[config.mk]
export PLATFORM = asap7
export DESIGN_NAME = tdm_wavetable_reader
export DESIGN_NICKNAME = d
export VERILOG_FILES = /design/src/rtl/tdm_wavetable_reader_pkg.sv /design/src/rtl/wt_rom.sv /design/src/rtl/tdm_wavetable_reader.sv
export SDC_FILE = /design/constraint.sdc
export NUM_CORES = 1
export LEC_CHECK = 0
export BUFFER_PORTS_ARGS = -buffer_cell BUFx2_ASAP7_75t_R
export CORE_UTILIZATION = 50
export CORNER = BC
export CTS_BUF_LIST = BUFx16f_ASAP7_75t_R
export CTS_CLUSTER_DIAMETER = 20
export DETAILED_ROUTE_END_ITERATION = 8
export HOLD_SLACK_MARGIN = 5.0
export PLACE_DENSITY_LB_ADDON = 0.2
export REMOVE_ABC_BUFFERS = 1
export SYNTH_ARGS = -nofsm -noshare
export SYNTH_HDL_FRONTEND = slang
export SYNTH_SLANG_ARGS = --single-unit
[constraint.sdc]
# times in ps, capacitances in fF
create_clock -name sys_clk -period 210 [get_ports sys_clk]
set_input_delay 21 -clock sys_clk [delete_from_list [all_inputs] [get_ports sys_clk]]
set_output_delay 21 -clock sys_clk [all_outputs]
set_load 2 [all_outputs]
[src/rtl/tdm_wavetable_reader_pkg.sv]
`default_nettype none
// ============================================================================
// Module      : tdm_wavetable_reader_pkg
// Description : Shared definitions for the TDM wavetable reader: wave index
//               constants, FSM state encoding and the table-entry helper.
// Revision    : 1.0  initial release
// ============================================================================
package tdm_wavetable_reader_pkg;

    // Wave index constants
    localparam int WAVE_SIN = 0;
    localparam int WAVE_TRI = 1;
    localparam int WAVE_SQR = 2;
    localparam int WAVE_SAW = 3;

    // Width of the table tag held in the top bits of every table entry
    localparam int TAG_BITS = 4;

    // FSM state encoding (ISSUE2/INTERP are only visited in the interpolating build)
    typedef enum logic [2:0] {
        ST_IDLE    = 3'd0,
        ST_ISSUE   = 3'd1,
        ST_ISSUE2  = 3'd2,
        ST_CAPTURE = 3'd3,
        ST_INTERP  = 3'd4,
        ST_PRESENT = 3'd5
    } state_t;

    // Table entry: table index in the top TAG_BITS, address in the low bits
    function automatic logic [31:0] wt_entry(input int wave_id, input int addr, input int d_w);
        return 32'((wave_id << (d_w - TAG_BITS)) | addr);
    endfunction

endpackage
`default_nettype wire

[src/rtl/wt_rom.sv]
`default_nettype none
// ============================================================================
// Module      : wt_rom
// Description : Synchronous-read, clock-enabled wavetable ROM. Each entry
//               carries its table index in the top nibble and its address
//               in the low bits, so every read is self-identifying.
// Revision    : 1.0  initial release
// ============================================================================
module wt_rom
    import tdm_wavetable_reader_pkg::*;
#(
    parameter int D_W       = 16,
    parameter int ADDR_BITS = 8,
    parameter int WAVE_ID   = 0
) (
    input  logic                 sys_clk,
    input  logic                 en,
    input  logic [ADDR_BITS-1:0] addr,
    output logic [D_W-1:0]       q
);

    logic [D_W-1:0] r_q;

    // One-cycle registered read; output holds when not enabled
    always_ff @(posedge sys_clk) begin
        if (en) begin
            r_q <= D_W'(wt_entry(WAVE_ID, int'(addr), D_W));
        end
    end

    assign q = r_q;

endmodule
`default_nettype wire

[src/rtl/tdm_wavetable_reader.sv]
`default_nettype none
// ============================================================================
// Module      : tdm_wavetable_reader
// Description : Time-division-multiplexed wavetable reader. Snapshots every
//               voice's phase and wave select on frame_start, then visits the
//               voices in order and streams one sample per voice out on a
//               valid/ready interface.
//               Build option TDM_WT_INTERP_EN: linear interpolation between
//               adjacent table entries (5 cycles per voice instead of 3).
// Revision    : 1.0  initial release
// ============================================================================
module tdm_wavetable_reader
    import tdm_wavetable_reader_pkg::*;
#(
    parameter int D_W        = 16,
    parameter int VOICES     = 8,
    parameter int VOICE_BITS = 3,
    parameter int WAVES      = 4,
    parameter int WAVE_BITS  = 2,
    parameter int ADDR_BITS  = 8,
    parameter int PHASE_W    = 16
) (
    input  logic                          sys_clk,
    input  logic                          sys_rst_n,
    input  logic                          frame_start,
    input  logic [VOICES*PHASE_W-1:0]     voice_phase,
    input  logic [VOICES*WAVE_BITS-1:0]   voice_wave,
    output logic [D_W-1:0]                sample_out,
    output logic [VOICE_BITS-1:0]         sample_voice,
    output logic                          sample_valid,
    input  logic                          sample_ready,
    output logic                          frame_done,
    output logic                          busy
);

    localparam int                    FRAC_W     = PHASE_W - ADDR_BITS;
    localparam logic [VOICE_BITS-1:0] LAST_VOICE = VOICE_BITS'(VOICES - 1);

    state_t                        r_state;
    logic [VOICES*PHASE_W-1:0]     r_phase;
    logic [VOICES*WAVE_BITS-1:0]   r_wave;
    logic [VOICE_BITS-1:0]         r_voice;
    logic [D_W-1:0]                r_sample_out;
    logic [VOICE_BITS-1:0]         r_sample_voice;
    logic                          r_sample_valid;
    logic                          r_frame_done;
    logic                          r_busy;

    logic [PHASE_W-1:0]            w_phase_v;
    logic [WAVE_BITS-1:0]          w_wave_v;
    logic [ADDR_BITS-1:0]          w_addr;
    logic [ADDR_BITS-1:0]          w_rom_addr;
    logic                          w_rom_en;
    logic [D_W-1:0]                w_rom_q [WAVES];
    logic [D_W-1:0]                w_sel;

    // Current voice's snapshot fields
    assign w_phase_v = r_phase[r_voice*PHASE_W +: PHASE_W];
    assign w_wave_v  = r_wave[r_voice*WAVE_BITS +: WAVE_BITS];
    assign w_addr    = w_phase_v[PHASE_W-1 -: ADDR_BITS];

`ifdef TDM_WT_INTERP_EN
    localparam int PW = D_W + FRAC_W + 2;

    logic [D_W-1:0]         r_s0;
    logic [D_W-1:0]         r_s1;
    logic [FRAC_W-1:0]      w_frac;
    logic signed [D_W:0]    w_diff;
    logic signed [PW-1:0]   w_prod;
    logic signed [PW-1:0]   w_sum;
    logic [D_W-1:0]         w_interp;
    logic                   w_unused_interp;

    // Two reads per voice: entry a, then entry a+1 (wrapping at the table end)
    assign w_rom_en   = (r_state == ST_ISSUE) || (r_state == ST_ISSUE2);
    assign w_rom_addr = (r_state == ST_ISSUE2) ? (w_addr + ADDR_BITS'(1)) : w_addr;

    // s0 + ((s1 - s0) * frac) >>> FRAC_W, keeping the low D_W bits
    assign w_frac          = w_phase_v[FRAC_W-1:0];
    assign w_diff          = $signed({r_s1[D_W-1], r_s1}) - $signed({r_s0[D_W-1], r_s0});
    assign w_prod          = PW'(w_diff) * $signed(PW'({1'b0, w_frac}));
    assign w_sum           = PW'($signed(r_s0)) + (w_prod >>> FRAC_W);
    assign w_interp        = w_sum[D_W-1:0];
    assign w_unused_interp = ^w_sum[PW-1:D_W];
`else
    logic w_unused_frac;

    // Nearest-sample: a single read per voice; the fraction is discarded
    assign w_rom_en      = (r_state == ST_ISSUE);
    assign w_rom_addr    = w_addr;
    assign w_unused_frac = ^w_phase_v[FRAC_W-1:0];
`endif

    // One ROM per wave; all share the address and read enable
    for (genvar g = 0; g < WAVES; g++) begin : g_rom
        wt_rom #(
            .D_W       (D_W),
            .ADDR_BITS (ADDR_BITS),
            .WAVE_ID   (g)
        ) u_rom (
            .sys_clk (sys_clk),
            .en      (w_rom_en),
            .addr    (w_rom_addr),
            .q       (w_rom_q[g])
        );
    end

    // Select the voice's table; an out-of-range wave select yields zero
    always_comb begin
        w_sel = '0;
        for (int w = 0; w < WAVES; w++) begin
            if (w_wave_v == WAVE_BITS'(w)) begin
                w_sel = w_rom_q[w];
            end
        end
    end

    // Frame sequencer with registered stream outputs
    always_ff @(posedge sys_clk or negedge sys_rst_n) begin
        if (!sys_rst_n) begin
            r_state        <= ST_IDLE;
            r_phase        <= '0;
            r_wave         <= '0;
            r_voice        <= '0;
            r_sample_out   <= '0;
            r_sample_voice <= '0;
            r_sample_valid <= 1'b0;
            r_frame_done   <= 1'b0;
            r_busy         <= 1'b0;
`ifdef TDM_WT_INTERP_EN
            r_s0           <= '0;
            r_s1           <= '0;
`endif
        end else begin
            r_frame_done <= 1'b0;
            case (r_state)
                ST_IDLE: begin
                    if (frame_start) begin
                        r_phase <= voice_phase;
                        r_wave  <= voice_wave;
                        r_voice <= '0;
                        r_busy  <= 1'b1;
                        r_state <= ST_ISSUE;
                    end
                end
                ST_ISSUE: begin
`ifdef TDM_WT_INTERP_EN
                    r_state <= ST_ISSUE2;
`else
                    r_state <= ST_CAPTURE;
`endif
                end
`ifdef TDM_WT_INTERP_EN
                ST_ISSUE2: begin
                    r_s0    <= w_sel;
                    r_state <= ST_CAPTURE;
                end
                ST_CAPTURE: begin
                    r_s1    <= w_sel;
                    r_state <= ST_INTERP;
                end
                ST_INTERP: begin
                    r_sample_out   <= w_interp;
                    r_sample_voice <= r_voice;
                    r_sample_valid <= 1'b1;
                    r_state        <= ST_PRESENT;
                end
`else
                ST_CAPTURE: begin
                    r_sample_out   <= w_sel;
                    r_sample_voice <= r_voice;
                    r_sample_valid <= 1'b1;
                    r_state        <= ST_PRESENT;
                end
`endif
                ST_PRESENT: begin
                    if (sample_ready) begin
                        r_sample_valid <= 1'b0;
                        if (r_voice == LAST_VOICE) begin
                            r_frame_done <= 1'b1;
                            r_busy       <= 1'b0;
                            r_state      <= ST_IDLE;
                        end else begin
                            r_voice <= r_voice + VOICE_BITS'(1);
                            r_state <= ST_ISSUE;
                        end
                    end
                end
                default: begin
                    r_state <= ST_IDLE;
                end
            endcase
        end
    end

    assign sample_out   = r_sample_out;
    assign sample_voice = r_sample_voice;
    assign sample_valid = r_sample_valid;
    assign frame_done   = r_frame_done;
    assign busy         = r_busy;

endmodule
`default_nettype wire

Word-level counts from Yosys, hierarchy flattened:

Cells that the tools add are included.

* bits in registers: 180
* output and inout bits: 22
* logic and storage cells: 54

* add/subtract/negate cells: 1
* eq/ne operators: 11
* shifts and indexed selects: 2
* muxes and demuxes: 21
* reduce and logical (&&, ||, !) cells: 9

Operator list (number)
* $shiftx A128 B8 Y16: 1
* $mux W16: 2
* $shiftx A16 B5 Y2: 1
* $mux W3: 5
* $mux W13: 1
* $pmux W3 S4: 1
* $mux W1: 8
* $mux W8: 1
* $ne A2 B2 Y1 const B: 4
* $reduce_and A4 Y1: 2
* $eq A3 B3 Y1 const B: 2
* $pmux W3 S2: 1
* $reduce_and A2 Y1: 3
* $eq A2 B2 Y1 const B: 2
* $pmux W1 S2: 2
* $reduce_bool A2 Y1: 2
* $add A3 B1 Y3 const B: 1
* $eq A3 B1 Y1 const B: 1
* $eq A3 B2 Y1 const B: 1
* $logic_not A3 Y1: 1
* $eq A2 B1 Y1 const B: 1
* $logic_not A2 Y1: 1

Longest topological paths before layout:

Gate-level depths: netlist of run 1.

* word-level depth: 6
* depth in mapped cells: 6
* gate-level depth less buffers: 4

Modules after synthesis:

Synthesis of run 1 repeated with hierarchy kept, for this count alone.

* cell total of the unflattened synthesis: 794
* area, all modules: 106.667 sq um

By module, submodules not included
* tdm_wavetable_reader: instances 1, cells each 619, area each 85.891 sq um, sequential area each 40.941 sq um
* wt_rom at g_rom[1].u_rom ...: instances 3, cells each 44, area each 5.205 sq um, sequential area each 2.333 sq um
* wt_rom at g_rom[0].u_rom: instances 1, cells each 43, area each 5.161 sq um, sequential area each 2.333 sq um

Worst setup path before layout of run 1:

OpenSTA, ideal clock, no wires.

* kind: register to register
* start: register r_state[1]
* end: register g_rom[2].u_rom.r_q[2]
* arrival time: 155.4 ps
* required time: 194.9 ps
* path slack: 39.4 ps
* cell stages (with the launch flop): 7
* path buffers: 2
* clock period less this slack: 170.6 ps
* cell sequence: DFFASRHQNx1 -> INVx1 -> OR3x1 -> BUFx3 -> BUFx3 -> NAND2x1 -> OA31x2

* cells in the longest elaborated chain, start to end: 1

Ends and longest elaborated chain
* start, declared: RTL line tdm_wavetable_reader.sv:39 `state_t r_state;`
* start signal, assigned: RTL line tdm_wavetable_reader.sv:121 `r_state <= ST_IDLE;`
* start signal, assigned: RTL line tdm_wavetable_reader.sv:143 `r_state <= ST_ISSUE;`
* start signal, assigned: RTL line tdm_wavetable_reader.sv:150 `r_state <= ST_CAPTURE;`
* $eq A3 B1 Y1: RTL line tdm_wavetable_reader.sv:89 `assign w_rom_en = (r_state == ST_ISSUE);`
* end signal, assigned: RTL line wt_rom.sv:27 `r_q <= D_W'(wt_entry(WAVE_ID, int'(addr), D_W));`
* end, declared: RTL line wt_rom.sv:22 `logic [D_W-1:0] r_q;`

Every way passes these cells.
A chain may end at the register's enable or synchronous reset.

Worst setup path after layout of run 1:

* start: register r_state[1]
* end: register r_phase[78]

* cells in the longest elaborated chain, start to end: 2

Ends and longest elaborated chain
* $logic_not A3 Y1: RTL line tdm_wavetable_reader.sv:136 `case (r_state)`
* $reduce_and A2 Y1 (no line)
* end signal, assigned: RTL line tdm_wavetable_reader.sv:139 `r_phase <= voice_phase;`
* end, declared: RTL line tdm_wavetable_reader.sv:40 `logic [VOICES*PHASE_W-1:0] r_phase;`

Every way passes these cells.

==> flow_metrics.tcl, run 1 <==
set metrics [dict create \
    cts_sinks 110 \
    required_ps 243 \
    wirelength_um 1560 \
    die_area_um2 209 \
    final_layout_size_suffix_gt1_share_pct 37.8 \
    diodes 0 \
    place_inst 785 \
    cts_tree "built" \
    start_util_pct 51.4 \
    cts_buffers 9 \
    status "completed" \
    syn_inst 512 \
    r2r_slack_ps 24 \
    die_y_um 14.5 \
    wl_m2_um 567 \
    fin_skew_ps 3.53 \
    synth_area_leader_cell "DFFASRHQNx1" \
    ys_warn_count 1 \
    min_from "voice_phase[91]" \
    grt_pass1_wl_um 2530 \
    seqCellArea_um2 41.0 \
    arrival_ps 220 \
    root_buffer "BUFx16f" \
    clkTransAtPathRegs_ps 12 \
    synthTopCellsByArea "DFFASRHQNx1 50%, NAND2x1 10%, AO21x1 9.3%" \
    fillers 793 \
    gr-total-overflow 0 \
    vias 5743 \
    leakage_uw 0.0504 \
    cts_buffer_depth 2 \
    drc 0 \
    hp-class "in2reg" \
    drt-initial-drc-count 158 \
    cp-start-kind "flop" \
    cts.repair.resized 0 \
    grt_use_total_pct 9.38 \
    vdd_drop_max_uv 11200 \
    netlist_area_um2 77.5 \
    instances_no_fill 921 \
    synth.most_common_cell "DFFASRHQNx1" \
    ff2ff_path_depth 5 \
    postSynth.asyncResetShare_pct 92.7 \
    die_w_um 14.5 \
    ctsHtreeMaxLevel 3 \
    multiInputGateArea_um2 31.5 \
    netlist.area_leader.share_pct 49.9 \
    seq_area_frac_synth_pct 52.9 \
    timing.rr.end "r_phase[78]" \
    detailed_place.area_um2 90.8 \
    hold_viol 0 \
    rows 45 \
    ys_ff_latch 110 \
    holdPathEnd "r_phase[91]" \
    yosysUniqueCellTypes 30 \
    crit_fanout 28 \
    drt_first_pass_iters 5 \
    layout.nets 974 \
    core_um2 151 \
    wl_m4_um 130 \
    wl_m3_um 762 \
    synth_commonest_cells "102 x DFFASRHQNx1, 90 x NAND2x1, 82 x AO21x1" \
    wire_per_inst_um 1.69 \
    worst_slew_pin_slew_ps 112 \
    max-cap-violations 0 \
    drt.antenna.violating_nets 0 \
    whs_path_depth 3 \
    hpwl_um 1020 \
    r2r-start "r_state[1]" \
    numPortBuffers 99 \
    ys.flop_type "DFFASRHQNx1" \
    grt_start_max_net_pins 36 \
    gp_congestion 0.526 \
    relSlewSlack_pct 64.9 \
    rsz0062_at_grt "false" \
    avgSynthCellArea_um2 0.151 \
    fin_area_um2 103 \
    viasPerCell 6.24 \
    utilization_pct 68.2 \
    area_growth_pct 32.7 \
    fin_crit_ps 186 \
    maxSlewViolCount 0 \
    power_density_nw_per_um2 39400 \
    finalSetupViolations 0 \
    fin_crit_sh_pct 88.7 \
    io_pins 170 \
    fmaxAchievable_mhz 5370 \
    clk_latency_ps 39 \
    cp-end-kind "flop" \
    grt_pass1_vias 5554 \
    crit_type "reg2reg" \
]
-- layout make-up --
class | instances | area share [%]
clock buffer | 9 | 2.81
timing repair buffer | 236 | 17.6
tap | 90 | 2.55
tie | 108 | 4.59
multi-input combinational | 327 | 30.7
sequential | 110 | 39.9
clock inverter | 7 | 0.425
inverter | 34 | 1.47
-- power by group --
part	internal (uW)	leakage [uW]	switching, uW
registers	1370	0.0130	309
logic	892	0.0342	780
clock network	401	0.00320	300
-- layer usage --
metal  vias to the layer above  GRT usage, %  share of wire, %
M1                        2204             -                 -
M6                           0             0                 0
M2                        3149          20.6                36
M5                           0          4.52               6.0
M3                         305          18.7                49
M4                          85          2.40               8.4
M7                           -             0                 0
-- through the flow --
stage / worst slack [ps] / total power, uW / TNS (ps) / hold slack, ps
global placement: 34.5 / 3280 / 0 / 30.4
detailed placement: 34.8 / 3300 / 0 / 31.3
finish: 23.6 / 4050 / 0 / 6.46
floorplan: -361 / 3130 / -26337 / 4.10
CTS: 32.2 / 4050 / 0 / 5.29
global route: 23.4 / 4180 / 0 / 5.01
-- placed cells by master (no fill, tap or decap), types with 6 or more instances in the layout --
cell type / n
AND2x2: 14
DFFHQNx1: 8
OA31x2: 8
BUFx16f: 9
INVx1: 34
TIELOx1: 6
NAND2x1: 90
NOR2x1: 75
OA21x2: 12
DFFASRHQNx1: 102
BUFx2: 219
TIEHIx1: 102
BUFx6f: 12
OA211x2: 10
AO33x2: 15
AO21x1: 82
-- worst max-delay path by stage --
stage / start / end / slack [ps] / cells past startpoint
floorplan: r_state[1] / r_voice[2] / -361 / 4
global placement: r_voice[1] / sample_out[12] / 35 / 5
finish: r_state[1] / r_phase[78] / 24 / 5
CTS: r_state[1] / r_phase[8] / 32 / 4
detailed placement: r_voice[1] / sample_out[12] / 35 / 5
global route: r_state[1] / r_phase[123] / 23 / 5
-- flip-flops by register name, indices dropped and copies added (netlist names) --
signal	cells
busy	1
frame_done	1
g_rom.u_rom.q	8
r_phase	64
r_state	3
r_voice	3
r_wave	16
sample_out	10
sample_valid	1
sample_voice	3
-- repair_timing --
item	in CTS	in global routing
endpoints found under the hold margin	87	7
hold buffers	113	7
endpoints found under the setup margin	0	0
setup buffers	0	0
-- critical path, stage by stage (launching register included) --
cell and delay [ps]:
DFFASRHQNx1 54, AND4x2 36, BUFx6f 21, BUFx6f 26, NOR2x1 13, AO21x1 18
-- cell families (layout without fill, tap and decap cells) --
group / after synthesis / in the layout / share of synthesized area (%)
AO/OA/AOI/OAI: 135 / 135 / 18.8
other: 2 / 108 / 0.113
flip-flops: 110 / 110 / 52.9
buffers and inverters: 73 / 286 / 6.34
AND/OR/NAND/NOR: 192 / 192 / 21.9
No activity file was read; power rests on OpenSTA's default activity.
==> inputs of run 2 (changes only) <==
--- a/config.mk
+++ b/config.mk
@@ -5,6 +5,7 @@
 export SDC_FILE = /design/constraint.sdc
 export NUM_CORES = 1
 export LEC_CHECK = 0
+export ABC_AREA = 1
 export BUFFER_PORTS_ARGS = -buffer_cell BUFx2_ASAP7_75t_R
 export CORE_UTILIZATION = 50
 export CORNER = BC
==> run 2 against run 1 <==
Worst setup slack got worse by 12 ps. First-iteration DRC count decreased by 32%. Largest cell class unchanged. Clock power increased by 3.7%. Clock skew increased by 0.33 ps. Final cell count increased by 4.6%. Via count increased by 2.4%. Sequential power decreased by 4%. Routed wire length increased by 4.2%.
==> flow_metrics.tcl, run 2 <==
set metrics [dict create \
    status "completed" \
    cts_sinks 110 \
    diodes 0 \
    cts_buffer_depth 2 \
    grt_use_total_pct 9.70 \
    ctsHtreeMaxLevel 3 \
    drt-initial-drc-count 107 \
    fillers 847 \
    syn_inst 548 \
    worst_slew_pin_slew_ps 86.9 \
    hold_viol 0 \
    cts.repair.resized 0 \
    numPortBuffers 99 \
    fin_crit_ps 198 \
    area_growth_pct 32.6 \
    drc 0 \
    synth.most_common_cell "NOR2x1" \
    hp-class "in2reg" \
    multiInputGateArea_um2 34.5 \
    start_util_pct 51.4 \
    fin_crit_sh_pct 94.4 \
    core_um2 158 \
    layout.nets 1014 \
    die_w_um 14.7 \
    layout_common_cells "212 x BUFx2, 107 x NOR2x1, 102 x AO21x1, 102 x DFFASRHQNx1, 102 x TIEHIx1" \
    ys.flop_type "DFFASRHQNx1" \
    arrival_ps 222 \
    vdd_drop_max_uv 10800 \
    r2r-start "r_state[0]" \
    finalSetupViolations 0 \
    crit_slowest_cell "DFFASRHQNx1" \
    netlist_area_um2 81.0 \
    hpwl_um 1140 \
    grt_start_max_net_pins 61 \
    crit_family "flip-flops" \
    cp-end-kind "flop" \
    clk_latency_ps 40 \
    netlist.area_leader.share_pct 47.7 \
    synthTopCellsByArea "DFFASRHQNx1 48%, NOR2x1 12%, AO21x1 11%" \
    ys_warn_count 1 \
    post-cts-setup-buffer-count 0 \
    gp_congestion 0.557 \
    holdBufCountCts 108 \
    gr-total-overflow 0 \
    synth_commonest_cells "107 x NOR2x1, 102 x AO21x1, 102 x DFFASRHQNx1" \
    timing.hold.ws_ps 5.27 \
    leakage_uw 0.0515 \
    power_density_nw_per_um2 36700 \
    root_buffer "BUFx16f" \
    crit_fanout 15 \
    worstPathBufferInverterCount 2 \
    io_pins 170 \
    final_layout_size_suffix_gt1_share_pct 32.4 \
    rsz0062_at_grt "false" \
    fin_skew_ps 3.87 \
    relSlewSlack_pct 72.8 \
    max-cap-violations 0 \
    viasPerCell 6.11 \
    crit_start "r_state[0]" \
    min_from "voice_phase[59]" \
    power_uw 3940 \
    largest_reg_flops 64 \
    wirelength_um 1620 \
    seq_area_frac_synth_pct 50.6 \
    ys_ff_latch 110 \
    wire_per_inst_um 1.68 \
    final_common_cell "BUFx2" \
    required_ps 234 \
    cp-start-kind "flop" \
    fmaxAchievable_mhz 5050 \
    rows 46 \
    grt_pass1_wl_um 2680 \
    cp_cell_sequence "NAND3x2 > NOR2x2 > BUFx6f > BUFx3 > NOR2x1 > AO21x1" \
    drt.antenna.violating_nets 0 \
    grt_pass1_vias 5782 \
    drt_first_pass_iters 2 \
    crit_type "reg2reg" \
    avgSynthCellArea_um2 0.148 \
    clkTransAtPathRegs_ps 13 \
    cts_tree "built" \
    maxSlewViolCount 0 \
    die_y_um 14.7 \
    cts_buffers 9 \
    postSynth.asyncResetShare_pct 92.7 \
    yosysUniqueCellTypes 25 \
    seqCellArea_um2 41.0 \
    top_register "r_phase" \
    synth_area_leader_cell "DFFASRHQNx1" \
    vias 5881 \
    die_area_um2 217 \
    critPathMaxStageDelay_ps 65 \
]
[run 2: cell types whose count changed in the layout (fill, tap and decap cells not counted), moves of 8 or more]
| cell | before | now |
|---|---|---|
| AOI21x1 | 1 | 23 |
| NAND2x1 | 90 | 38 |
| AOI211x1 | 0 | 14 |
| OAI21x1 | 4 | 38 |
| BUFx3 | 5 | 19 |
| AO21x1 | 82 | 102 |
| NOR2x1 | 75 | 107 |
| AO33x2 | 15 | 0 |
| OA211x2 | 10 | 0 |
| OA31x2 | 8 | 0 |
[run 2: path summary, 6_finish.rpt]
check,end,slack (ps),depth (start not counted)
worst max register to register,r_wave[2],12,6
worst min register to register,busy,39,1
worst max-delay path,r_wave[2],12,6
max in group asynchronous,sample_out[3],145,3
min in group asynchronous,busy,6,2
worst min-delay path,r_phase[59],5,3
[run 2: worst reg2reg max path: stages, from the launching register on]
cell and delay [ps]:
DFFASRHQNx1 65, NAND3x2 26, NOR2x2 16, BUFx6f 23, BUFx3 28, NOR2x1 12
AO21x1 13
[run 2: cell families (layout without fill, tap and decap cells)]
logic type | count (synthesis) | count (layout) | synth area share, %
AOI/OAI and AO/OA | 185 | 185 | 24.0
buffers and inverters | 85 | 302 | 6.71
DFF | 110 | 110 | 50.6
other | 2 | 108 | 0.108
and+or+nand+nor | 166 | 166 | 18.6
[run 2: layout make-up]
type                    instances  area share, %
tie cells                     108           4.40
multi-input cells             351           32.1
clock buffers                   9           2.69
inverters                      46           2.00
well taps                      92           2.50
clock inverters                 7          0.733
flip-flops and latches        110           38.2
repair buffers                240           17.4
[run 2: per-stage QoR]
step / setup TNS, ps / worst slack (ps) / instance area [um^2] / cells / util, %
floorplan: -10803 / -124 / 82.3 / 615 / -
global placement: 0 / 20.3 / 95.5 / 834 / 60.6
detailed placement: 0 / 18.2 / 95.5 / 834 / 60.6
CTS: 0 / 13.8 / 107 / 958 / 67.9
global route: 0 / 4.53 / 107 / 963 / 68.2
finish: 0 / 11.8 / 107 / 963 / 68.2
[run 2: layer usage]
metal / part of all wire [%] / wire length [um] / GRT usage [%] / up-vias
M1: - / - / - / 2296
M2: 36 / 577 / 21.1 / 3165
M3: 50 / 814 / 20.2 / 358
M4: 11 / 174 / 3.84 / 60
M5: 3.4 / 55 / 2.36 / 2
M6: 0 / 0 / 0 / 0
M7: 0 / 0 / 0 / -
[run 2: power breakdown]
part | switching (uW) | leakage [uW] | internal (uW)
Clock | 320 | 0.00336 | 409
Sequential | 304 | 0.0129 | 1320
Combinational | 807 | 0.0353 | 785
Total | 1430 | 0.0515 | 2510
==> inputs of run 3 (changes only) <==
--- a/config.mk
+++ b/config.mk
@@ -5,13 +5,15 @@
 export SDC_FILE = /design/constraint.sdc
 export NUM_CORES = 1
 export LEC_CHECK = 0
-export ABC_AREA = 1
+export ABC_AREA = 0
 export BUFFER_PORTS_ARGS = -buffer_cell BUFx2_ASAP7_75t_R
+export CAP_MARGIN = 15
 export CORE_UTILIZATION = 50
 export CORNER = BC
 export CTS_BUF_LIST = BUFx16f_ASAP7_75t_R
 export CTS_CLUSTER_DIAMETER = 20
 export DETAILED_ROUTE_END_ITERATION = 8
+export GPL_TIMING_DRIVEN = 0
 export HOLD_SLACK_MARGIN = 5.0
 export PLACE_DENSITY_LB_ADDON = 0.2
 export REMOVE_ABC_BUFFERS = 1
==> run 3 against run 2 <==
Fmax shrank 3.4%. Global-route usage shrank 0.43 points. Clock power shrank 4.1%. First-iteration DRC count grew 48%. Critical endpoint is now g_rom[2].u_rom.q[4]. Largest cell class unchanged. Combinational power grew 6%. Non-clock buffer count shrank 27. Die area shrank 3.7%. Routed wire length shrank 5.6%. Final cell count shrank 6.6%. Hold slack gained 0.90 ps. Register-to-register slack lost 7 ps. Critical path type unchanged.
==> flow_metrics.tcl, run 3 (synthesis gave the netlist of run 1 again) <==
set metrics [dict create \
    crit_slowest_cell "OR3x1" \
    status "completed" \
    rsz0062_at_grt "false" \
    clkTransAtPathRegs_ps 12 \
    grt_use_total_pct 9.26 \
    drt-initial-drc-count 158 \
    diodes 0 \
    largest_reg_flops 64 \
    arrival_ps 234 \
    layout_common_cells "197 x BUFx2, 102 x DFFASRHQNx1, 102 x TIEHIx1" \
    crit_fanout 17 \
    cp_cell_sequence "INVx1 > OR3x1 > NAND2x1 > OA31x2" \
    clk_latency_ps 40 \
    numPortBuffers 99 \
    combPwrFrac_pct 41.5 \
    utilization_pct 67.9 \
    wire_per_inst_um 1.70 \
    hpwl_um 1030 \
    netSwitchingFraction_pct 34.0 \
    finalSetupViolations 0 \
    root_buffer "BUFx16f" \
    vdd_drop_max_uv 9930 \
    grt_pass1_vias 5474 \
    cp-end-kind "flop" \
    drt.antenna.violating_nets 0 \
    io_pins 170 \
    drt_first_pass_iters 3 \
    top_register "r_phase" \
    seqPwrFrac_pct 41.3 \
    grt_start_max_net_pins 41 \
    wl_m2_um 541 \
    rows 45 \
    hold_viol 0 \
    p_int_uw 2680 \
    power_density_nw_per_um2 39700 \
    cts_buffer_depth 2 \
    crit_family "simple AND/OR/NAND/NOR gates" \
    gp_congestion 0.516 \
    ctsHtreeMaxLevel 3 \
    crit_type "reg2reg" \
    die_area_um2 209 \
    fin_tns_setup_ps 0 \
    cts_tree "built" \
    fin_skew_ps 3.46 \
    worstPathBufferInverterCount 1 \
    power_uw 4070 \
    relSlewSlack_pct 56.0 \
    cts_buffers 9 \
    cp-start-kind "flop" \
    cts_sinks 110 \
    worst_slew_pin_slew_ps 141 \
    critPathMaxStageDelay_ps 68 \
    grt_pass1_wl_um 2500 \
    die_y_um 14.5 \
    gr-total-overflow 0 \
    layout.nets 952 \
    final_layout_size_suffix_gt1_share_pct 36.0 \
    power.switching_uw 1380 \
    viasPerCell 6.19 \
    leakage_uw 0.0513 \
    max-cap-violations 0 \
    fin_crit_ps 205 \
    die_w_um 14.5 \
    wl_m3_um 754 \
    drc 0 \
    core_um2 151 \
    fin_crit_sh_pct 97.7 \
    required_ps 239 \
    maxSlewViolCount 0 \
    clkPwrFrac_pct 17.2 \
    vias 5562 \
    final_common_cell "BUFx2" \
    start_util_pct 51.4 \
    area_growth_pct 32.1 \
    fmaxAchievable_mhz 4880 \
    wl_m4_um 142 \
    hp-class "in2reg" \
    wirelength_um 1530 \
]
-- run 3: cell count changes in the layout (fill, tap and decap cells not counted), sizes merged, moves of 20 or more --
cell / change
AO21: -20
AOI21: -22
BUF: -27
NAND2: +50
NOR2: -33
OAI21: -34
-- run 3: area by class of cell --
class	count	area [um^2]
Multi-Input combinational cell	328	31.7
Tie cell	108	4.72
Clock buffer	9	2.89
Fill cell	806	48.5
Clock inverter	7	0.423
Tap cell	90	2.62
Timing Repair Buffer	213	17.6
Inverter	34	1.53
Sequential cell	110	41.0
-- run 3: timing repair --
item	in CTS	in global routing
setup endpoints to repair	50	41
setup buffers	1	6
pin swaps	1	1
hold endpoints to repair	76	0
cloned	1	0
hold buffers	98	0
resized for setup	2	0
-- run 3: power groups by stage --
stage                     Sequential (uW)  Clock, uW  Combinational (uW)
after floorplan                      1690          0                1440
after global placement               1770          0                1810
after detailed placement             1710          0                1610
after CTS                            1690        705                1660
after global routing                 1700        728                1770
final                                1680        698                1690
-- run 3: final timing paths --
kind                                 start                   to  slack (ps)  depth (start not counted)
setup / recovery                r_state[1]  g_rom[2].u_rom.q[4]           5                          4
hold / removal             voice_phase[29]          r_phase[29]           6                          3
setup reg to reg                r_state[1]  g_rom[2].u_rom.q[4]           5                          4
hold reg to reg               sample_valid         sample_valid          39                          1
max in group asynchronous        sys_rst_n           r_wave[10]         104                          4
min in group asynchronous        sys_rst_n         r_phase[123]          15                          2
-- run 3: tightest hold or removal path, stage by stage --
cell    delay [ps]
BUFx2           10
BUFx2           12
AO21x1          15
-- run 3: routing by layer --
metal | share of wire, % | up-vias | global-route usage (%)
M4 | 9.3 | 74 | 2.57
M6 | 0 | 0 | 0
M5 | 6.1 | 0 | 4.28
M7 | 0 | - | 0
M2 | 35 | 3004 | 20.1
M1 | - | 2163 | -
M3 | 49 | 321 | 18.7
-- run 3: through the flow --
| step | hold slack, ps | cell area (um^2) | instances | worst slack [ps] |
|---|---|---|---|---|
| 5_1_grt | 6.04 | 102 | 899 | 1.63 |
| 3_5_place_dp | 31.3 | 91.2 | 777 | -57.3 |
| 2_1_floorplan | 4.10 | 78.8 | 579 | -361 |
| 4_1_cts | 5.00 | 102 | 893 | 0.895 |
| 6_report | 6.17 | 102 | 899 | 4.89 |
| 3_3_place_gp | 30.4 | 88.6 | 768 | -427 |
